The PDK used here is ASAP7 with modified .lib files: the timing, capacitance and power values were changed, while the .lef, .gds and wire RC files are unchanged. All results below are for the modified .lib, and differ from what the original PDK gives.

### config.mk
export PLATFORM = asap7
export DESIGN_NAME = seg7_scan_ctrl
export DESIGN_NICKNAME = d
export VERILOG_FILES = /design/src/rtl/seg7_scan_ctrl.sv
export SDC_FILE = /design/constraint.sdc
export NUM_CORES = 1
export LEC_CHECK = 0
export ABC_AREA = 1
export BC_NLDM_LIB_FILES = /design/modified/asap7sc7p5t_AO_RVT_FF_nldm_211120.lib /design/modified/asap7sc7p5t_INVBUF_RVT_FF_nldm_220122.lib /design/modified/asap7sc7p5t_OA_RVT_FF_nldm_211120.lib /design/modified/asap7sc7p5t_SIMPLE_RVT_FF_nldm_211120.lib /design/modified/asap7sc7p5t_SEQ_RVT_FF_nldm_220123.lib
export BUFFER_PORTS_ARGS = -buffer_cell BUFx4_ASAP7_75t_R
export CAP_MARGIN = 20
export CORE_MARGIN = 1
export CORE_UTILIZATION = 32
export CORNER = BC
export CTS_BUF_LIST = BUFx4_ASAP7_75t_R BUFx8_ASAP7_75t_R
export DETAILED_ROUTE_END_ITERATION = 10
export PLACE_DENSITY_LB_ADDON = 0.15
export SYNTH_ARGS = -nofsm -noshare
export SYNTH_HDL_FRONTEND = slang
export SYNTH_SLANG_ARGS = --single-unit
export TNS_END_PERCENT = 30
### constraint.sdc
# times in ps, capacitances in fF
create_clock -name clk -period 200 [get_ports clk]
set_clock_uncertainty 5 [all_clocks]
set_input_delay 10 -clock clk [delete_from_list [all_inputs] [get_ports clk]]
set_output_delay 10 -clock clk [all_outputs]
set_load 1 [all_outputs]
### src/rtl/seg7_scan_ctrl.sv
//------------------------------------------------------------------------------
// seg7_scan_ctrl
//   Time-multiplexed hex display scanner for NUM_DIGITS 7-segment digits.
//   Each digit gets a slot of SCAN_DIV clocks. The first GUARD clocks of every
//   slot keep all anodes off to avoid ghosting. Within a slot, the low PWM_BITS
//   of the slot counter form a PWM period that sets the brightness. New data is
//   held in a pending buffer and moved to the display only at the frame
//   boundary, so a frame never mixes old and new digits.
//
// Ports
//   clk          system clock
//   clr_n        synchronous active-low reset
//   i_data       hex nibbles, digit k = i_data[4k+3:4k], digit 0 rightmost
//   i_dp         decimal point per digit (1 = lit)
//   i_load       one-cycle strobe that captures i_data / i_dp
//   i_digit_en   per-digit enable mask (1 = digit may be lit)
//   i_blank_lz   1 = suppress leading zeros
//   i_brightness on-time per PWM period, 0 = dark
//   a_to_g       segment drive, bit order gfedcba
//   an           anode selects
//   dp           decimal point drive
//   o_digit_idx  digit slot currently driven
//   o_frame_done one-cycle pulse after the last slot of each frame
//------------------------------------------------------------------------------
module seg7_scan_ctrl #(
   parameter int NUM_DIGITS = 4,
   parameter int SCAN_DIV   = 262144,
   parameter int PWM_BITS   = 4,
   parameter int GUARD      = 2,
   parameter int ACTIVE_LOW = 1,
   localparam int IDX_W     = (NUM_DIGITS > 1) ? $clog2(NUM_DIGITS) : 1
) (
   input  logic                      clk,
   input  logic                      clr_n,
   input  logic [4*NUM_DIGITS-1:0]   i_data,
   input  logic [NUM_DIGITS-1:0]     i_dp,
   input  logic                      i_load,
   input  logic [NUM_DIGITS-1:0]     i_digit_en,
   input  logic                      i_blank_lz,
   input  logic [PWM_BITS-1:0]       i_brightness,
   output logic [6:0]                a_to_g,
   output logic [NUM_DIGITS-1:0]     an,
   output logic                      dp,
   output logic [IDX_W-1:0]          o_digit_idx,
   output logic                      o_frame_done
);

   localparam int                 DIV_W    = $clog2(SCAN_DIV);
   localparam logic [DIV_W-1:0]   DIV_LAST = DIV_W'(SCAN_DIV - 1);
   localparam logic [DIV_W-1:0]   GUARD_V  = DIV_W'(GUARD);
   localparam logic [IDX_W-1:0]   IDX_LAST = IDX_W'(NUM_DIGITS - 1);
   // XOR mask that turns internal active-high drive into pin polarity
   localparam logic               POL      = (ACTIVE_LOW != 0) ? 1'b1 : 1'b0;

   // Active-low gfedcba glyph for a hex nibble
   function automatic logic [6:0] glyph_lo(input logic [3:0] nib);
      case (nib)
         4'h0:    glyph_lo = 7'h40;
         4'h1:    glyph_lo = 7'h79;
         4'h2:    glyph_lo = 7'h24;
         4'h3:    glyph_lo = 7'h30;
         4'h4:    glyph_lo = 7'h19;
         4'h5:    glyph_lo = 7'h12;
         4'h6:    glyph_lo = 7'h02;
         4'h7:    glyph_lo = 7'h78;
         4'h8:    glyph_lo = 7'h00;
         4'h9:    glyph_lo = 7'h10;
         4'hA:    glyph_lo = 7'h08;
         4'hB:    glyph_lo = 7'h03;
         4'hC:    glyph_lo = 7'h27;
         4'hD:    glyph_lo = 7'h21;
         4'hE:    glyph_lo = 7'h06;
         4'hF:    glyph_lo = 7'h0E;
         default: glyph_lo = 7'h7F;
      endcase
   endfunction

   logic [DIV_W-1:0]          div_r;
   logic [IDX_W-1:0]          idx_r;
   logic [4*NUM_DIGITS-1:0]   disp_data_r;
   logic [NUM_DIGITS-1:0]     disp_dp_r;
   logic [4*NUM_DIGITS-1:0]   pend_data_r;
   logic [NUM_DIGITS-1:0]     pend_dp_r;
   logic                      pend_valid_r;

   logic                      boundary_s;
   logic [NUM_DIGITS-1:0]     blank_s;
   logic [3:0]                cur_nib_s;
   logic                      lit_s;
   logic [NUM_DIGITS-1:0]     an_hi_s;
   logic [6:0]                seg_hi_s;
   logic                      dp_hi_s;

   // Frame boundary: last clock of the last digit slot
   always_comb begin
      boundary_s = (div_r == DIV_LAST) && (idx_r == IDX_LAST);
   end

   // Leading-zero mask: walk down from the top digit while nibbles are zero
   always_comb begin
      logic zero_run;
      blank_s  = '0;
      zero_run = i_blank_lz;
      for (int k = NUM_DIGITS - 1; k >= 1; k--) begin
         if (zero_run && (disp_data_r[4*k +: 4] == 4'h0)) begin
            blank_s[k] = 1'b1;
         end else begin
            zero_run = 1'b0;
         end
      end
   end

   // Lit decision for the current slot: enable, not blanked, past guard, PWM on
   always_comb begin
      cur_nib_s = disp_data_r[{idx_r, 2'b00} +: 4];
      lit_s     = i_digit_en[idx_r] & ~blank_s[idx_r] &
                  (div_r >= GUARD_V) &
                  (div_r[PWM_BITS-1:0] < i_brightness);
   end

   // Active-high drive for the next output cycle
   always_comb begin
      an_hi_s  = '0;
      seg_hi_s = 7'h00;
      dp_hi_s  = 1'b0;
      if (lit_s) begin
         an_hi_s[idx_r] = 1'b1;
         seg_hi_s       = ~glyph_lo(cur_nib_s);
         dp_hi_s        = disp_dp_r[idx_r];
      end else begin
         an_hi_s  = '0;
         seg_hi_s = 7'h00;
         dp_hi_s  = 1'b0;
      end
   end

   // Slot divider and digit index
   always_ff @(posedge clk) begin
      if (!clr_n) begin
         div_r <= '0;
         idx_r <= '0;
      end else if (div_r == DIV_LAST) begin
         div_r <= '0;
         if (idx_r == IDX_LAST) begin
            idx_r <= '0;
         end else begin
            idx_r <= idx_r + IDX_W'(1);
         end
      end else begin
         div_r <= div_r + DIV_W'(1);
      end
   end

   // Pending buffer and frame-synchronous display update
   always_ff @(posedge clk) begin
      if (!clr_n) begin
         disp_data_r  <= '0;
         disp_dp_r    <= '0;
         pend_data_r  <= '0;
         pend_dp_r    <= '0;
         pend_valid_r <= 1'b0;
      end else if (boundary_s && i_load) begin
         // A load on the boundary edge bypasses the pending buffer
         disp_data_r  <= i_data;
         disp_dp_r    <= i_dp;
         pend_valid_r <= 1'b0;
      end else if (boundary_s && pend_valid_r) begin
         disp_data_r  <= pend_data_r;
         disp_dp_r    <= pend_dp_r;
         pend_valid_r <= 1'b0;
      end else if (i_load) begin
         pend_data_r  <= i_data;
         pend_dp_r    <= i_dp;
         pend_valid_r <= 1'b1;
      end else begin
         pend_valid_r <= pend_valid_r;
      end
   end

   // Registered pin drive and status outputs
   always_ff @(posedge clk) begin
      if (!clr_n) begin
         a_to_g       <= {7{POL}};
         an           <= {NUM_DIGITS{POL}};
         dp           <= POL;
         o_digit_idx  <= '0;
         o_frame_done <= 1'b0;
      end else begin
         a_to_g       <= seg_hi_s ^ {7{POL}};
         an           <= an_hi_s ^ {NUM_DIGITS{POL}};
         dp           <= dp_hi_s ^ POL;
         o_digit_idx  <= idx_r;
         o_frame_done <= boundary_s;
      end
   end

endmodule

### asap7_excerpts/config.mk
# Excerpt of asap7/config.mk
# A value set with ?= is a default, which the design's own settings replace.
export DONT_USE_CELLS          = *x1p*_ASAP7* *xp*_ASAP7*
export DONT_USE_CELLS          += SDF* ICG*
export PLACE_DENSITY ?= 0.60
export MIN_ROUTING_LAYER       ?= M2
export MIN_CLK_ROUTING_LAYER   ?= M4
export MAX_ROUTING_LAYER       ?= M7
### asap7_excerpts/tech.lef
# Excerpt of asap7/lef/asap7_tech_1x_201209.lef
LAYER M1
  TYPE ROUTING ;
  DIRECTION VERTICAL ;
  PITCH 0.036 ;
  WIDTH 0.018 ;
END M1
LAYER M2
  TYPE ROUTING ;
  DIRECTION HORIZONTAL ;
  WIDTH 0.018 ;
  PITCH 0.045 0.036 ;
END M2
LAYER M3
  TYPE ROUTING ;
  DIRECTION VERTICAL ;
  PITCH 0.036 ;
  WIDTH 0.018 ;
END M3
LAYER M4
  TYPE ROUTING ;
  DIRECTION HORIZONTAL ;
  PITCH 0.048 ;
  WIDTH 0.024 ;
END M4
LAYER M5
  TYPE ROUTING ;
  DIRECTION VERTICAL ;
  PITCH 0.048 ;
  WIDTH 0.024 ;
END M5
LAYER M6
  TYPE ROUTING ;
  DIRECTION HORIZONTAL ;
  PITCH 0.064 ;
  WIDTH 0.032 ;
END M6
LAYER M7
  TYPE ROUTING ;
  DIRECTION VERTICAL ;
  PITCH 0.064 ;
  WIDTH 0.032 ;
  TYPE ROUTING ;
  DIRECTION VERTICAL ;
END M7
# Excerpt of asap7/lef/asap7sc7p5t_28_R_1x_220121a.lef
SITE asap7sc7p5t
  CLASS CORE ;
  SIZE 0.054 BY 0.270 ;
END asap7sc7p5t
### asap7_excerpts/setRC.tcl
# Excerpt of asap7/setRC.tcl
# Resistance in kohm and capacitance in fF, per um of wire. Final timing uses extracted values instead.
set_layer_rc -layer M2 -resistance 4.62311E-02 -capacitance 1.84542E-01
set_layer_rc -layer M3 -resistance 3.63251E-02 -capacitance 1.53955E-01
set_layer_rc -layer M4 -resistance 2.03083E-02 -capacitance 1.89434E-01
set_layer_rc -layer M5 -resistance 1.93005E-02 -capacitance 1.71593E-01
set_layer_rc -layer M6 -resistance 1.18619E-02 -capacitance 1.76146E-01
set_layer_rc -layer M7 -resistance 1.25311E-02 -capacitance 1.47030E-01
set_wire_rc -signal -resistance 3.23151E-02 -capacitance 1.73323E-01
set_wire_rc -clock -resistance 5.13971E-02 -capacitance 1.44549E-01
### asap7_excerpts/modified/cells.lib
/* Modified .lib (not the original ASAP7 values) */
/* Excerpt of the modified library that the flow read. Cells: for some kinds of gate, the type with
   the most instances after synthesis of the first run. It also covers part of the worst setup path
   after layout of the first run. Some of that path's arcs have their delay table, with only the
   index points near the path's slews and loads. Of an arc's conditions, only those that set its
   delay on the path are kept. Further tables are examples, with their first few index points only.
   Units and nominal conditions, the same in each file, are given once. Other cells, attributes and
   tables are omitted. */
/* /design/modified/asap7sc7p5t_AO_RVT_FF_nldm_211120.lib (modified) */
library (asap7sc7p5t_AO_RVT_FF_nldm_211120) {
  delay_model : table_lookup;
  capacitive_load_unit (1,ff);
  leakage_power_unit : "1pW";
  time_unit : "1ps";
  voltage_unit : "1V";
  nom_voltage : 0.77;
  lu_table_template (delay_template_7x7_x1) {
    variable_1 : input_net_transition;
    variable_2 : total_output_net_capacitance;
  }
  cell (AOI21x1_ASAP7_75t_R) {
    area : 0.11664;
    leakage_power () {
      value : 47.6676;
    }
    pin (Y) {
      direction : output;
      function : "(!A1 * !B) + (!A2 * !B)";
      timing () {
        related_pin : "A1";
        timing_sense : negative_unate;
        timing_type : combinational;
        cell_rise (delay_template_7x7_x1) {
          index_1 ("5, 10");
          index_2 ("0.36, 0.72, 1.44");
          values ( \
            "6.14718, 7.2145, 9.24811", \
            "7.1156, 8.30213, 10.371" \
          );
        }
      }
    }
    pin (A1) {
      direction : input;
      capacitance : 0.880251;
    }
    pin (A2) {
      direction : input;
      capacitance : 0.773737;
    }
    pin (B) {
      direction : input;
      capacitance : 0.88155;
    }
  }
}
/* /design/modified/asap7sc7p5t_INVBUF_RVT_FF_nldm_220122.lib (modified) */
library (asap7sc7p5t_INVBUF_RVT_FF_nldm_211120) {
  lu_table_template (delay_template_7x7_x1) {
    variable_1 : input_net_transition;
    variable_2 : total_output_net_capacitance;
  }
  power_lut_template (power_template_7x7_x1) {
    variable_1 : input_transition_time;
    variable_2 : total_output_net_capacitance;
  }
  cell (BUFx2_ASAP7_75t_R) {
    area : 0.0729;
    leakage_power () {
      value : 45.2289;
    }
    pin (Y) {
      direction : output;
      function : "A";
      timing () {
        related_pin : "A";
        timing_sense : positive_unate;
        timing_type : combinational;
        cell_fall (delay_template_7x7_x1) {
          index_1 ("5, 10");
          index_2 ("5.76, 11.52");
          values ( \
            "21.9457, 29.7902", \
            "23.7654, 31.6075" \
          );
        }
      }
    }
    pin (A) {
      direction : input;
      capacitance : 0.398159;
    }
  }
  cell (INVx1_ASAP7_75t_R) {
    area : 0.04374;
    leakage_power () {
      value : 34.5732;
    }
    pin (Y) {
      direction : output;
      function : "!A";
      timing () {
        related_pin : "A";
        timing_sense : negative_unate;
        timing_type : combinational;
        cell_fall (delay_template_7x7_x1) {
          index_1 ("40, 80");
          index_2 ("0.72, 1.44");
          values ( \
            "5.98465, 8.33069", \
            "7.4279, 10.576" \
          );
        }
      }
      internal_power () {
        related_pin : "A";
        rise_power (power_template_7x7_x1) {
          index_1 ("5, 10, 20");
          index_2 ("0.72, 1.44");
          values ( \
            "0.132697, 0.136666", \
            "0.127764, 0.130153", \
            "0.129487, 0.130421" \
          );
        }
      }
    }
    pin (A) {
      direction : input;
      capacitance : 0.670042;
    }
  }
}
/* /design/modified/asap7sc7p5t_OA_RVT_FF_nldm_211120.lib (modified) */
library (asap7sc7p5t_OA_RVT_FF_nldm_211120) {
  lu_table_template (delay_template_7x7_x1) {
    variable_1 : input_net_transition;
    variable_2 : total_output_net_capacitance;
  }
  power_lut_template (power_template_7x7_x1) {
    variable_1 : input_transition_time;
    variable_2 : total_output_net_capacitance;
  }
  cell (OA21x2_ASAP7_75t_R) {
    area : 0.10206;
    pin (Y) {
      direction : output;
      function : "(A1 * B) + (A2 * B)";
      timing () {
        related_pin : "B";
        timing_sense : positive_unate;
        timing_type : combinational;
        when : "(A1 * !A2)";
        cell_rise (delay_template_7x7_x1) {
          index_1 ("5, 10, 20");
          index_2 ("1.44, 2.88, 5.76");
          values ( \
            "12.3277, 14.2663, 17.5942", \
            "13.0254, 14.9629, 18.2909", \
            "14.388, 16.3227, 19.6534" \
          );
        }
      }
    }
    pin (A1) {
      direction : input;
      capacitance : 0.531787;
    }
    pin (A2) {
      direction : input;
      capacitance : 0.557701;
    }
    pin (B) {
      direction : input;
      capacitance : 0.547236;
    }
  }
  cell (OAI21x1_ASAP7_75t_R) {
    area : 0.11664;
    leakage_power () {
      value : 92.4903;
    }
    pin (Y) {
      direction : output;
      function : "(!A1 * !A2) + (!B)";
      internal_power () {
        related_pin : "B";
        when : "(!A1 * A2)";
        rise_power (power_template_7x7_x1) {
          index_1 ("5, 10, 20");
          index_2 ("0.72, 1.44");
          values ( \
            "0.255549, 0.26049", \
            "0.249629, 0.25261", \
            "0.249699, 0.251962" \
          );
        }
      }
    }
    pin (A1) {
      direction : input;
      capacitance : 1.06572;
    }
    pin (A2) {
      direction : input;
      capacitance : 0.927871;
    }
    pin (B) {
      direction : input;
      capacitance : 1.18585;
    }
  }
}
/* /design/modified/asap7sc7p5t_SIMPLE_RVT_FF_nldm_211120.lib (modified) */
library (asap7sc7p5t_SIMPLE_RVT_FF_nldm_250407) {
  lu_table_template (delay_template_7x7) {
    variable_1 : input_net_transition;
    variable_2 : total_output_net_capacitance;
  }
  cell (AND2x2_ASAP7_75t_R) {
    area : 0.08748;
    cell_leakage_power : 72.1977;
    leakage_power () {
      value : 72.1977;
    }
    pin (Y) {
      direction : output;
      function : "(A * B)";
      timing () {
        related_pin : "A";
        timing_sense : positive_unate;
        timing_type : combinational;
        cell_rise (delay_template_7x7) {
          index_1 ("5, 10, 20");
          index_2 ("1.44, 2.88, 5.76");
          values ( \
            "9.82207, 11.5039, 14.4051", \
            "10.4777, 12.1579, 15.0552", \
            "11.6477, 13.3368, 16.2427" \
          );
        }
      }
    }
    pin (A) {
      direction : input;
      capacitance : 0.463732;
    }
    pin (B) {
      direction : input;
      capacitance : 0.473149;
    }
  }
  cell (MAJx2_ASAP7_75t_R) {
    area : 0.13122;
    cell_leakage_power : 83.4013;
    leakage_power () {
      value : 83.4013;
    }
    pin (Y) {
      direction : output;
      function : "(A * B) + (A * C) + (B * C)";
      timing () {
        related_pin : "A";
        timing_sense : positive_unate;
        timing_type : combinational;
        cell_rise (delay_template_7x7) {
          index_1 ("5, 10");
          index_2 ("1.44, 2.88, 5.76");
          values ( \
            "16.5783, 19.1432, 23.531", \
            "18.0192, 20.5801, 24.9572" \
          );
        }
      }
    }
    pin (A) {
      direction : input;
      capacitance : 0.627085;
    }
    pin (B) {
      direction : input;
      capacitance : 1.18816;
    }
    pin (C) {
      direction : input;
      capacitance : 1.02321;
    }
  }
  cell (NAND2x1_ASAP7_75t_R) {
    area : 0.08748;
    cell_leakage_power : 77.4042;
    leakage_power () {
      value : 77.4042;
    }
    pin (Y) {
      direction : output;
      function : "(!A) + (!B)";
    }
    pin (A) {
      direction : input;
      capacitance : 0.960292;
    }
    pin (B) {
      direction : input;
      capacitance : 0.961689;
    }
  }
  cell (NAND3x1_ASAP7_75t_R) {
    area : 0.16038;
    pin (Y) {
      direction : output;
      function : "(!A) + (!B) + (!C)";
      timing () {
        related_pin : "A";
        timing_sense : negative_unate;
        timing_type : combinational;
        cell_fall (delay_template_7x7) {
          index_1 ("5, 10");
          index_2 ("0.72, 1.44, 2.88");
          values ( \
            "4.19032, 5.35768, 7.6269", \
            "5.07071, 6.44377, 8.72812" \
          );
        }
      }
    }
    pin (A) {
      direction : input;
      capacitance : 1.26441;
    }
    pin (B) {
      direction : input;
      capacitance : 1.22994;
    }
    pin (C) {
      direction : input;
      capacitance : 1.18673;
    }
  }
  cell (NOR2x1_ASAP7_75t_R) {
    area : 0.08748;
    cell_leakage_power : 38.5332;
    leakage_power () {
      value : 38.5332;
    }
    pin (Y) {
      direction : output;
      function : "(!A * !B)";
    }
    pin (A) {
      direction : input;
      capacitance : 0.980496;
    }
    pin (B) {
      direction : input;
      capacitance : 0.993771;
    }
  }
  cell (NOR2x2_ASAP7_75t_R) {
    area : 0.1458;
    pin (Y) {
      direction : output;
      function : "(!A * !B)";
      timing () {
        related_pin : "A";
        timing_sense : negative_unate;
        timing_type : combinational;
        cell_fall (delay_template_7x7) {
          index_1 ("5, 10, 20, 40");
          index_2 ("1.44, 2.88, 5.76");
          values ( \
            "6.79399, 8.55747, 11.9507", \
            "8.27773, 10.0592, 13.4722", \
            "10.5013, 12.7596, 16.5501", \
            "13.5019, 16.4723, 21.3907" \
          );
        }
      }
    }
    pin (A) {
      direction : input;
      capacitance : 1.89748;
    }
    pin (B) {
      direction : input;
      capacitance : 2.00392;
    }
  }
  cell (OR4x1_ASAP7_75t_R) {
    area : 0.10206;
    cell_leakage_power : 59.4124;
    leakage_power () {
      value : 59.4124;
    }
    pin (Y) {
      direction : output;
      function : "(A) + (B) + (C) + (D)";
      timing () {
        related_pin : "A";
        timing_sense : positive_unate;
        timing_type : combinational;
        cell_rise (delay_template_7x7) {
          index_1 ("5, 10, 20");
          index_2 ("0.72, 1.44");
          values ( \
            "10.4719, 12.634", \
            "11.9681, 14.1329", \
            "14.0306, 16.2386" \
          );
        }
      }
    }
    pin (A) {
      direction : input;
      capacitance : 0.446712;
    }
    pin (B) {
      direction : input;
      capacitance : 0.417279;
    }
    pin (C) {
      direction : input;
      capacitance : 0.416387;
    }
    pin (D) {
      direction : input;
      capacitance : 0.428701;
    }
  }
  cell (XOR2x2_ASAP7_75t_R) {
    area : 0.16038;
    cell_leakage_power : 152.988;
    leakage_power () {
      value : 152.988;
    }
    pin (Y) {
      direction : output;
      function : "(A * !B) + (!A * B)";
      timing () {
        related_pin : "A";
        timing_sense : non_unate;
        timing_type : combinational;
        cell_rise (delay_template_7x7) {
          index_1 ("5, 10");
          index_2 ("1.44, 2.88");
          values ( \
            "18.0726, 20.0952", \
            "19.2206, 21.2465" \
          );
        }
      }
    }
    pin (A) {
      direction : input;
      capacitance : 0.677162;
    }
    pin (B) {
      direction : input;
      capacitance : 0.735583;
    }
  }
}
/* /design/modified/asap7sc7p5t_SEQ_RVT_FF_nldm_220123.lib (modified) */
library (asap7sc7p5t_SEQ_RVT_FF_nldm_220123) {
  lu_table_template (delay_template_7x7) {
    variable_1 : input_net_transition;
    variable_2 : total_output_net_capacitance;
  }
  power_lut_template (passive_power_template_7x1) {
    variable_1 : input_transition_time;
  }
  cell (DFFHQNx1_ASAP7_75t_R) {
    area : 0.2916;
    leakage_power () {
      value : 146.177;
    }
    pin (QN) {
      direction : output;
      function : "IQN";
      timing () {
        related_pin : "CLK";
        timing_sense : non_unate;
        timing_type : rising_edge;
        cell_fall (delay_template_7x7) {
          index_1 ("10, 20");
          index_2 ("2.88, 5.76, 11.52");
          values ( \
            "42.664, 51.4345, 66.0497", \
            "45.3469, 54.1201, 68.7654" \
          );
        }
      }
    }
    pin (CLK) {
      direction : input;
      capacitance : 0.454149;
      internal_power () {
        when : "(!D * !QN)";
        fall_power (passive_power_template_7x1) {
          index_1 ("5, 10, 20");
          values ( \
            "0.423364, 0.419947, 0.416905" \
          );
        }
      }
    }
    pin (D) {
      direction : input;
      capacitance : 0.540574;
    }
    ff (IQN,IQNN) {
      clocked_on : "CLK";
      next_state : "!D";
    }
  }
}
(results with the modified .lib)
# Yosys cells after proc, flatten, opt, wreduce, memory -nomap -nowiden
# Memory sizes are Yosys's and may differ from the RTL's.
# Index checks and enable logic that the tools add are counted.
# totals
latchBits	0
ff_bits	76
memories	1
elab_cells	69
out_inout_bits	15
rom_bits	112
mem_bits_rw	0
# mem_list
memory	depth	width	read_ports	rd_clocked_by_memory_dff	wr	line	rtl
(name not given)	16	7	1	0	0	57	case (nib)
# classes
eq_ne	2
mux	22
div_mod_pow	0
shifts	1
n_addsub	2
n_reduce_logical	14
n_bitwise	11
magnitude_cmp	4
mul	0
# op_table
op	n
$mux 16	2
$add 18x1->18 const B	1
$eq 18x18->1 const B	1
$ge 18x2->1 const B	1
$shiftx 16x5->4	1
$mux 7	2
$not 7->7	2
$logic_not 4->1	3
$mux 4	3
$mux 1	10
$logic_and 1x1->1	7
$bmux 1 s2	3
$not 1->1	5
$lt 4x4->1	1
$not 4->4	1
$and 1x1->1	3
$lt 2x3->1 const B	1
$reduce_and 3->1	1
$reduce_or 3->1	1
$add 2x1->2 const B	1
$demux 1 s2	1
$eq 2x2->1 const B	1
$ge 2x1->1 const B	1
$mux 2	1
2 further kinds	2

# Longest topological paths before layout
# Gate-level depths: netlist of the first run.
# logic_depth
ltp_word	17
ltp_mapped	11
mapped_depth_nobuf	10

# Least setup slack after synthesis of the first run
# OpenSTA, ideal clock, no wires.
# synth_path
path_kind	reg2reg
start	register idx_r[0]
end	register a_to_g[0]
path_slack_ps	26.5
path_stages_with_launch	10
arrival_ps	153.4
period_less_slack_ps	173.5
path_cell_list	DFFHQNx1 BUFx3 NOR2x1 BUFx6f AOI22x1 NAND2x1 INVx1 NAND2x1 AOI21x1 OAI21x1
# synth_between
elab_chain_len	8
elab_cells_between_ends	14
cone_classes	shift: 1; mux: 6; bitwise: 6; memory: 1
# synth_rtl
item	line	rtl
start: declaration	79	logic [IDX_W-1:0] idx_r;
start signal: assignment	147	idx_r <= idx_r + IDX_W'(1);
branches (longest 6 deep; another with $mem_v2 16x7)	--	
$mux 7 (*)	126	if (lit_s) begin
$not 7->7 (no source line) (*)	--	
end signal: assignment	183	a_to_g <= {7{POL}};
end signal: assignment	189	a_to_g <= seg_hi_s ^ {7{POL}};
end: declaration	41	output logic [6:0] a_to_g,
# Every way passes the cells marked *. The select of a mux whose other input is x is not followed.
# A chain may end at the register's enable or synchronous reset.

# Worst setup path after layout of the first run
# layout_path
start	register idx_r[1]
end	register an[3]
# layout_between
elab_chain_len	8
elab_cells_between_ends	15
cone_classes	order compare: 2; mux: 7; bitwise: 5; reduce/logical: 1
# layout_rtl
item	line	rtl
$bmux 1 s2	116	lit_s = i_digit_en[idx_r] & ~blank_s[idx_r] &
$mux 1 (not written as such)	116	
$not 1->1	116	
$and 1x1->1 (2 in series)	116	
$and 1x1->1	117	(div_r >= GUARD_V) &
$mux 4 (*)	126	
$not 4->4 (no source line) (*)	--	
end signal: assignment	184	an <= {NUM_DIGITS{POL}};
end signal: assignment	190	an <= an_hi_s ^ {NUM_DIGITS{POL}};
end: declaration	42	output logic [NUM_DIGITS-1:0] an,
# Mark *: on every way between the ends. The rest lies on a longest branch, timed or not. The select of a mux whose other input is x is not followed.

# Cells and area after synthesis of the first run, for the excerpt's cell types
# synth_cells_by_type
lib_cell	n	total_area_um2
INVx1	120	5.249
DFFHQNx1	76	22.162
OAI21x1	54	6.299
AOI21x1	43	5.016
NAND2x1	41	3.587
AND2x2	37	3.237
OA21x2	24	2.449
NOR2x1	15	1.312
BUFx2	12	0.875
NAND3x1	9	1.443
XOR2x2	3	0.481
NOR2x2	3	0.437
MAJx2	1	0.131
OR4x1	1	0.102
types not in the excerpt (15)	63	7.203
all cells	502	59.982

# Cell delays on the worst setup path of the routed design of the first run
# Extracted parasitics: loads include the wires, and delays are computed at the effective capacitance, not at the whole load.
# layout_path_start
path_kind	reg2reg
launch_clock_arrival_ps	50.7
# layout_path_arcs
lib_cell	arc	edge_in_out	input_wire_delay_ps	in_slew_ps	load_fF	arc_delay_ps
DFFHQNx1	CLK->QN	rise->fall	0.0	17.9	4.02	48.2
NOR2x1	A->Y	fall->rise	0.1	30.9	10.16	36.0
INVx1	A->Y	rise->fall	1.7	65.0	1.24	8.9
OAI21x1	B->Y	fall->rise	0.1	11.9	0.76	4.7
OA21x2	B->Y	rise->rise	0.1	8.4	1.30	12.6
NAND3x1	A->Y	rise->fall	0.1	6.3	1.97	6.3
NAND2x1	B->Y	fall->rise	0.4	11.1	1.87	8.8
NOR2x2	A->Y	rise->fall	0.1	13.7	0.86	8.3
BUFx2	A->Y	fall->fall	0.1	8.1	8.15	25.8
NAND2x1	B->Y	fall->rise	1.3	28.0	0.68	8.7
# layout_capture
arrival_ps	223.1
required_time_ps	235.4
path_slack_ps	12.3

(results with the modified .lib)
==> impl_metrics.yaml, run 1 <==
final_layout:
  filler_cell_count: 964
  diodes: 0
  area_growth_pct: 21.1
  final_nets: 648
  drive_above_1_share: 0.348
  fin_cells: 721
setup_path:
  path_cells: "NOR2x1 > INVx1 > OAI21x1 > OA21x2 > NAND3x1 > NAND2x1 > NOR2x2 > BUFx2 > NAND2x1"
  crit_family: "simple AND/OR/NAND/NOR gates"
  setup.worst_path.class: "flop to flop"
  r2r_cells: 9
  cp_common_cell: "NAND2x1"
  cpMaxStageDelayCell: "DFFHQNx1"
  cp-end-kind: "flop"
  r2r_slack_ps: 12
  cpPeakStageDelay_ps: 48
  path_depth: 9
  path_buf_inv: 2
  cp.arrival_ps: 223
  cp-start-kind: "flop"
  cp-startpoint: "idx_r[1]"
  critPathMaxFanout: 11
  timing.rr.end: "an[3]"
  critPathCapture: "an[3]"
  r2r_start: "idx_r[1]"
  cp.required_ps: 235
clocking:
  numCtsBuffers: 9
  cts_sinks: 76
  htreeDepth: 3
  clockBufferDepth: 2
  cts-resized-gates: 0
  clk_pin_slew_worst_paths_ps: 18
  clk_latency_ps: 51
  cts_tree: "done"
  cts-root-buf: "BUFx4"
sta:
  rsz0062_at_grt: "false"
  post-route-period-util: 0.938
  hold_violations: 0
  worstMarginPinSlew_ps: 106
  finalSetupTns_ps: 0
  max-slew-margin-rel: 0.670
  holdWs_ps: 2.49
  fin_crit_ps: 188
  max_freq_mhz: 5330
  finalSetupViolations: 0
  postLayoutSetupSlackWorst_ps: 12.3
  slew_viol_final: 0
pwr:
  power_frac_comb: 0.170
  p_seq_frac: 0.440
  netSwitchingFraction: 0.306
  clkPwrFrac: 0.389
  total_power_mw: 0.784
  ir_drop_mv: 3.77
  p_int_mw: 0.544
  p_leak_nw: 39.0
  switching_power_mw: 0.240
  p_per_area_mw_per_mm2: 10800
floorplan:
  die_w_um: 15.7
  initial_core_util: 0.325
  coreArea_um2: 184
  io_pins: 47
  die_y_um: 15.7
  die-area_um2: 246
  std_cell_rows: 50
placed_design:
  detailedPlace.worstSlack_ps: 11.9
  io_buffers: 46
  dp.cells: 634
  dp_hpwl_um: 776
  gp_congestion: 0.541
drt:
  vias: 4115
  drtPass1Iterations: 5
  wl_m3_um: 471
  postRouteWirelength_mm: 1.07
  first_iter_violations: 58
  wl_per_cell_um: 1.49
  ant_nets: 0
  viasPerCell: 5.71
  drc_errors: 0
  top_layer: "M5"
  wl_m4_um: 73
  drt-m2-wl_um: 501
synthesis:
  yosysSeqAreaShare: 0.369
  ys_types: 29
  synth-simple-area-share: 0.214
  synth_nets: 534
  synthCells: 502
  synth_fa_ha_area_frac: 0.00219
  netlist_area_um2: 60.0
  synthXorXnorAreaFrac: 0.0107
  synth_compound_area_frac: 0.269
  synth_comb_area_leader: "compound AO/OA/AOI/OAI gates"
  yosys_warnings: 1
  avgSynthCellArea_um2: 0.119
  ys_ff_latch: 76
run_status:
  outcome: "complete, no violations"
global_routing:
  grt_overflow_total: 0
  grt_pass1_wl_mm: 1.83
  grt_max_degree: 30
  grt_pass1_vias: 3976
  track_usage: 0.0577
min_path:
  hp-class: "input port to flop"
flow_run:
  cap_viol_max_count: 0
==> power by group through the flow <==
stage	clock (mW)	combinational (mW)	sequential, mW
after CTS	0.316	0.135	0.345
after global placement	0	0.109	0.357
final	0.305	0.134	0.345
after detailed placement	0	0.110	0.357
after floorplan	0	0.0806	0.357
after global routing	0.332	0.143	0.345
==> flip-flops by register name (all words and copies together) (netlist names) <==
signal        cells
div_r            18
disp_data_r      16
pend_data_r      16
a_to_g            7
an                4
disp_dp_r         4
pend_dp_r         4
idx_r             2
o_digit_idx       2
dp                1
o_frame_done      1
pend_valid_r      1
==> Yosys cell counts, drive strengths merged <==
cell type	number	area share
INV	120	0.088
DFFHQN	76	0.37
OAI21	54	0.11
AOI21	43	0.084
NAND2	41	0.060
AND2	38	0.056
BUF	26	0.047
OA21	24	0.041
AND3	20	0.029
NOR2	18	0.029
AOI22	9	0.022
NAND3	9	0.024
AO21	7	0.010
AND4	6	0.010
XOR2	3	0.0080
AO22	2	0.0044
AND5	1	0.0019
AOI211	1	0.0029
MAJ	1	0.0022
OR2	1	0.0015
OR4	1	0.0017
XNOR2	1	0.0027
==> cell families after synthesis <==
| logic type | Yosys count |
|---|---|
| flip-flops | 76 |
| XOR/XNOR | 4 |
| adder cells (fa/ha/maj) | 1 |
| buffers and inverters | 146 |
| AO/OA/AOI/OAI | 140 |
| AND/OR/NAND/NOR | 135 |
==> worst min-delay path, delay by kind of cell <==
family	cells	cell delay (ps)
and+or+nand+nor	2	23
buffers and inverters	1	16
AOI/OAI and AO/OA	3	21
==> final cells by class <==
cell class / instances / area [um2] / share of cell area
Tap cell: 100 / 2.92 / 0.0401
Multi-Input combinational cell: 280 / 29.7 / 0.409
Sequential cell: 76 / 22.2 / 0.305
Timing Repair Buffer: 129 / 11.1 / 0.153
Clock buffer: 13 / 1.33 / 0.0183
Inverter: 120 / 5.25 / 0.0722
Clock inverter: 3 / 0.160 / 0.00221
==> worst min path at each step <==
stage                  start            to  slack (ps)  cells after the start
6_report       i_digit_en[2]     a_to_g[0]           2                      6
3_3_place_gp           clr_n      div_r[0]          26                      2
2_1_floorplan         i_load  pend_valid_r           9                      3
3_5_place_dp           clr_n      div_r[0]          26                      2
5_1_grt        i_digit_en[2]     a_to_g[0]         0.6                      6
4_1_cts        i_digit_en[2]     a_to_g[0]         0.3                      6
==> what timing repair did <==
| item | in CTS | in global routing |
|---|---|---|
| setup buffers | 0 | 0 |
| hold buffers | 71 | 0 |
| endpoints found under the setup margin | 0 | 0 |
| endpoints found under the hold margin | 66 | 0 |
==> per-layer routing <==
layer  track usage  vias to the layer above
M2           0.137                     2171
M7               0                        -
M4          0.0268                       29
M5          0.0167                        0
M1               -                     1790
M6               0                        0
M3           0.103                      125
==> through the flow <==
| stage | instance area (um2) | util |
|---|---|---|
| 3_5_place_dp | 66.0 | 0.358 |
| 6_report | 72.7 | 0.394 |
| 5_1_grt | 72.7 | 0.394 |
| 3_3_place_gp | 66.0 | 0.358 |
| 2_1_floorplan | 60.0 | - |
| 4_1_cts | 72.7 | 0.394 |
==> cells in the final DEF, fill, tap and decap left out, drive strengths merged <==
master and n:
AND2 38, AND3 20, AND4 6, AND5 1, AO21 7, AO22 2, AOI21 43, AOI211 1
AOI22 9, BUF 142, DFFHQN 76, INV 123, MAJ 1, NAND2 41, NAND3 9, NOR2 18
OA21 24, OAI21 54, OR2 1, OR4 1, XNOR2 1, XOR2 3
No activity file was read; power rests on OpenSTA's default activity.
==> run 2: changes to the inputs <==
==> constraint.sdc (replaced) <==
# times in ps, capacitances in fF
create_clock -name clk -period 220 [get_ports clk]
set_clock_uncertainty 5 [all_clocks]
set_input_delay 11 -clock clk [delete_from_list [all_inputs] [get_ports clk]]
set_output_delay 11 -clock clk [all_outputs]
set_load 2 [all_outputs]
(results with the modified .lib)
==> impl_metrics.yaml, run 2 (same netlist as run 1, synthesis figures left out) <==
floorplan:
  die_w_um: 15.7
  die_y_um: 15.7
  std_cell_rows: 50
  coreArea_um2: 184
  initial_core_util: 0.325
  io_pins: 47
  die-area_um2: 246
drt:
  first_iter_violations: 47
  vias: 4066
  drtPass1Iterations: 3
  wl_per_cell_um: 1.53
  postRouteWirelength_mm: 1.09
  drc_errors: 0
  ant_nets: 0
  viasPerCell: 5.68
setup_path:
  cp.arrival_ps: 250
  critPathMaxFanout: 7
  cp_common_cell: "BUFx2"
  cp-end-kind: "flop"
  cp-start-kind: "flop"
  cp-startpoint: "idx_r[0]"
  r2r_start: "idx_r[0]"
  setup.worst_path.class: "flop to flop"
  r2r_slack_ps: 9
  cpPeakStageDelay_ps: 45
  cpMaxStageDelayCell: "DFFHQNx1"
  cp.required_ps: 260
  path_cells: "BUFx3 > INVx1 > AND2x2 > AOI22x1 > BUFx2 > AOI21x1 > BUFx2 > NAND2x1 > NOR2x2 > BUFx2 > NAND2x1"
clocking:
  cts-root-buf: "BUFx4"
  numCtsBuffers: 9
  cts_setup_buffers: 0
  cts_tree: "done"
  cts_sinks: 76
  clk_latency_ps: 52
  clk_pin_slew_worst_paths_ps: 18
  clockBufferDepth: 2
  htreeDepth: 3
sta:
  fin_crit_ps: 211
  max-slew-margin-rel: 0.665
  finalSetupViolations: 0
  max_freq_mhz: 4740
  post-route-period-util: 0.959
  worstMarginPinSlew_ps: 107
  hold_violations: 0
  postLayoutSetupSlackWorst_ps: 9.07
  rsz0062_at_grt: "false"
  finalSetupTns_ps: 0
  slew_viol_final: 0
final_layout:
  fin_cells: 716
  utilization: 0.392
  regMostFlops: "div_r"
  largest_register_ffs: 18
  final_common_cell: "INVx1"
  final_nets: 644
  diodes: 0
  filler_cell_count: 950
  drive_above_1_share: 0.344
  final_cell_mix: "INVx1 (121), DFFHQNx1 (76), BUFx2 (72)"
  area_growth_pct: 20.4
  reg.largest.list: "div_r (18), disp_data_r (16), pend_data_r (16)"
placed_design:
  io_buffers: 46
  detailedPlace.worstSlack_ps: 29.9
  dp.cells: 629
  dp_hpwl_um: 790
  gp_congestion: 0.539
pwr:
  p_per_area_mw_per_mm2: 9760
  ir_drop_mv: 2.66
  total_power_mw: 0.705
  p_leak_nw: 38.8
run_status:
  outcome: "complete, no violations"
global_routing:
  grt_max_degree: 30
  globalRoutem2Util: 0.138
  grt_overflow_total: 0
  busiest_layer: "M2"
  grt_pass1_wl_mm: 1.81
  use_m4: 0.0183
  grt_pass1_vias: 3881
  track_usage: 0.0572
  m3_usage: 0.103
min_path:
  hp-class: "input port to flop"
  worstHoldStart: "i_load"
flow_run:
  cap_viol_max_count: 0
[run 2: final timing paths]
path / end / depth (start not counted)
worst min register to register: pend_valid_r / 2
worst min-delay path: disp_data_r[2] / 6
worst max-delay path: a_to_g[6] / 11
worst max register to register: a_to_g[6] / 11
[run 2: power breakdown]
part | internal, mW | switching, mW
combinational | 0.0624 | 0.0576
clock | 0.101 | 0.169
sequential | 0.309 | 0.00582
total | 0.472 | 0.232
[run 2: area by class of cell]
cell class                 instances  area [um2]  share of cell area
multi-input combinational        280        29.8               0.413
timing repair buffer             125        10.7               0.149
tap                              100        2.92              0.0404
sequential                        76        22.2               0.307
inverter                         120        5.25              0.0727
clock buffer                      10        1.02              0.0141
clock inverter                     5       0.350             0.00484
[run 2: repair_timing]
action	in CTS	in global routing
endpoints found under the hold margin	66	0
endpoints found under the setup margin	0	4
gates resized for setup	0	1
hold buffers	72	0
[run 2: critical path: cells and delay by family, from the launching register on]
| kind | cells | cell delay [ps] |
|---|---|---|
| AOI/OAI and AO/OA | 2 | 19 |
| buffers and inverters | 5 | 91 |
| DFF | 1 | 45 |
| and+or+nand+nor | 4 | 43 |
[run 2: metal layers]
metal,share of wire,vias up,wire [um]
M7,0,-,0
M6,0,0,0
M5,0.028,0,31
M4,0.048,24,52
M3,0.45,104,489
M2,0.48,2157,519
M1,-,1781,-
[run 2: stage by stage]
stage / cell area [um2] / hold WS [ps]
after floorplan: 60.0 / 9.99
after global placement: 65.6 / 26.8
after detailed placement: 65.6 / 26.5
after CTS: 72.2 / 5.53
after global routing: 72.2 / 5.57
final: 72.2 / 6.90
==> run 3: changes to the inputs <==
--- a/config.mk
+++ b/config.mk
@@ -5,7 +5,6 @@
 export SDC_FILE = /design/constraint.sdc
 export NUM_CORES = 1
 export LEC_CHECK = 0
-export ABC_AREA = 1
 export BC_NLDM_LIB_FILES = /design/modified/asap7sc7p5t_AO_RVT_FF_nldm_211120.lib /design/modified/asap7sc7p5t_INVBUF_RVT_FF_nldm_220122.lib /design/modified/asap7sc7p5t_OA_RVT_FF_nldm_211120.lib /design/modified/asap7sc7p5t_SIMPLE_RVT_FF_nldm_211120.lib /design/modified/asap7sc7p5t_SEQ_RVT_FF_nldm_220123.lib
 export BUFFER_PORTS_ARGS = -buffer_cell BUFx4_ASAP7_75t_R
 export CAP_MARGIN = 20
@@ -14,6 +13,7 @@
 export CORNER = BC
 export CTS_BUF_LIST = BUFx4_ASAP7_75t_R BUFx8_ASAP7_75t_R
 export DETAILED_ROUTE_END_ITERATION = 10
+export HOLD_SLACK_MARGIN = 8.0
 export PLACE_DENSITY_LB_ADDON = 0.15
 export SYNTH_ARGS = -nofsm -noshare
 export SYNTH_HDL_FRONTEND = slang
(results with the modified .lib)
==> impl_metrics.yaml, run 3 <==
sta:
  slew_viol_final: 0
  finalSetupTns_ps: 0
  max_freq_mhz: 4560
  fin_crit_ps: 219
  postLayoutSetupSlackWorst_ps: 0.711
  rsz0062_at_grt: "true"
  finalSetupViolations: 0
  post-route-period-util: 0.997
  worstMarginPinSlew_ps: 70.2
  max-slew-margin-rel: 0.781
  hold_violations: 0
placed_design:
  dp.cells: 530
  detailedPlace.worstSlack_ps: 13.3
  gp_congestion: 0.538
  io_buffers: 46
  dp_hpwl_um: 726
drt:
  viasPerCell: 6.25
  drtPass1Iterations: 3
  wl_per_cell_um: 1.62
  drc_errors: 0
  postRouteWirelength_um: 996
  vias: 3833
  ant_nets: 0
  first_iter_violations: 73
final_layout:
  utilization: 0.405
  diodes: 0
  largest_register_ffs: 18
  filler_cell_count: 849
  multiInputGateArea_um2: 24.5
  final_nets: 546
  drive_above_1_share: 0.430
  area_growth_pct: 23.7
  reg.largest.list: "div_r (18), disp_data_r (16), pend_data_r (16)"
  seq_area_um2: 22.2
  final_common_cell: "DFFHQNx1"
  fin_cells: 613
  regMostFlops: "div_r"
  final_cell_mix: "DFFHQNx1 (76), BUFx4 (56), INVx1 (55)"
min_path:
  worstHoldStart: "clr_n"
  hp-class: "input port to flop"
  hold-path-cell-count: 6
pwr:
  p_leak_nw: 35.5
  p_seq_frac: 0.463
  switching_power_mw: 0.211
  p_per_area_mw_per_mm2: 10300
  p_int_mw: 0.473
  clkPwrFrac: 0.387
  netSwitchingFraction: 0.308
  power_frac_comb: 0.150
  ir_drop_mv: 2.27
global_routing:
  grt_overflow_total: 0
  grt_pass1_wl_mm: 1.67
  grt_max_degree: 40
  track_usage: 0.0567
  grt_pass1_vias: 3643
synthesis:
  ys_ff_latch: 76
  yosys_warnings: 1
  yosysSeqAreaShare: 0.414
  avgSynthCellArea_um2: 0.128
  synth_top_cells_by_count: "DFFHQNx1 (76), BUFx2 (53), INVx1 (53), NAND2x1 (40), OA211x2 (35)"
  synth_top_area_share: 0.414
  synth-main-ff-cell: "DFFHQNx1"
  yosysMostFrequentCell: "DFFHQNx1"
  synthCells: 419
  netlist_area_um2: 53.6
  synthArstFlopShare: 0
  ys_top_cells_by_area: "DFFHQNx1 (41%), OA211x2 (7.6%), BUFx2 (7.2%)"
  synth_nets: 451
  ys_types: 26
  yosysTopAreaCell: "DFFHQNx1"
clocking:
  clockBufferDepth: 2
  clk_latency_ps: 51
  cts-root-buf: "BUFx4"
  numCtsBuffers: 9
  cts_tree: "done"
  htreeDepth: 3
  cts_sinks: 76
  clk_pin_slew_worst_paths_ps: 18
  cts_setup_buffers: 0
floorplan:
  initial_core_util: 0.327
  coreArea_um2: 164
  die_y_um: 14.9
  die-area_um2: 223
  io_pins: 47
  std_cell_rows: 47
  die_w_um: 14.9
setup_path:
  timing.rr.end: "disp_data_r[4]"
  cp-startpoint: "div_r[4]"
  cp-start-kind: "flop"
  critPathMaxFanout: 20
  cp.required_ps: 259
  cp-end-kind: "flop"
  cp.arrival_ps: 259
  r2r_slack_ps: 0.7
  r2r_start: "div_r[4]"
  r2r_cells: 7
  critPathCapture: "disp_data_r[4]"
  setup.worst_path.class: "flop to flop"
run_status:
  outcome: "complete, no violations"
flow_run:
  cap_viol_max_count: 0
-- run 3: routing by layer --
metal	global-route usage	wire [um]	vias to the layer above
M1	-	-	1617
M2	0.142	480	2068
M3	0.0973	438	119
M4	0.0167	45	29
M5	0.0236	32	0
M6	0	0	0
M7	0	0	-
-- run 3: cell families (layout without fill, tap and decap cells) --
group / Yosys count / in the layout / synth area share
and+or+nand+nor: 128 / 128 / 0.219
buffers and inverters: 113 / 213 / 0.129
AOI/OAI and AO/OA: 96 / 96 / 0.220
DFF: 76 / 76 / 0.414
xor gates and xnor gates: 6 / 6 / 0.0180
-- run 3: worst min path at each step --
stage              endpoint  slack (ps)
6_report       o_frame_done          11
5_1_grt        o_frame_done           9
3_3_place_gp   disp_dp_r[1]          27
2_1_floorplan  o_frame_done          13
3_5_place_dp   disp_dp_r[2]          27
4_1_cts        o_frame_done           9
-- run 3: metrics by stage --
stage / instance area, um2 / total power [mW] / hold WS, ps
4_1_cts: 65.8 / 0.688 / 9.40
6_report: 66.3 / 0.684 / 11.1
3_3_place_gp: 59.6 / 0.405 / 27.4
3_5_place_dp: 59.6 / 0.405 / 27.5
2_1_floorplan: 53.7 / 0.384 / 13.1
5_1_grt: 66.3 / 0.712 / 9.23
-- run 3: worst max-delay path, cell delays in order, from the launching register on --
cell      delay (ps)
DFFHQNx1          37
OR5x1             36
OR5x1             37
OR4x1             30
BUFx6f            18
AO221x1           26
OAI21x1            4
BUFx3             14
-- run 3: what timing repair did --
action / CTS / global route
gates resized for setup: 0 / 19
endpoints found under the setup margin: 0 / 10
endpoints found under the hold margin: 55 / 2
hold buffers: 66 / 2
-- run 3: cell type report --
class                           count  share of cell area
Sequential cell                    76               0.334
Inverter                           53              0.0350
Clock buffer                       10              0.0154
Tap cell                           94              0.0414
Timing Repair Buffer              144               0.199
Clock inverter                      6             0.00550
Multi-Input combinational cell    230               0.369
-- run 3: power by group through the flow --
stage	Combinational, mW	Sequential, mW	Clock [mW]
floorplan	0.0559	0.328	0
global placement	0.0764	0.328	0
detailed placement	0.0765	0.328	0
CTS	0.0988	0.317	0.273
global route	0.109	0.317	0.286
finish	0.102	0.317	0.265
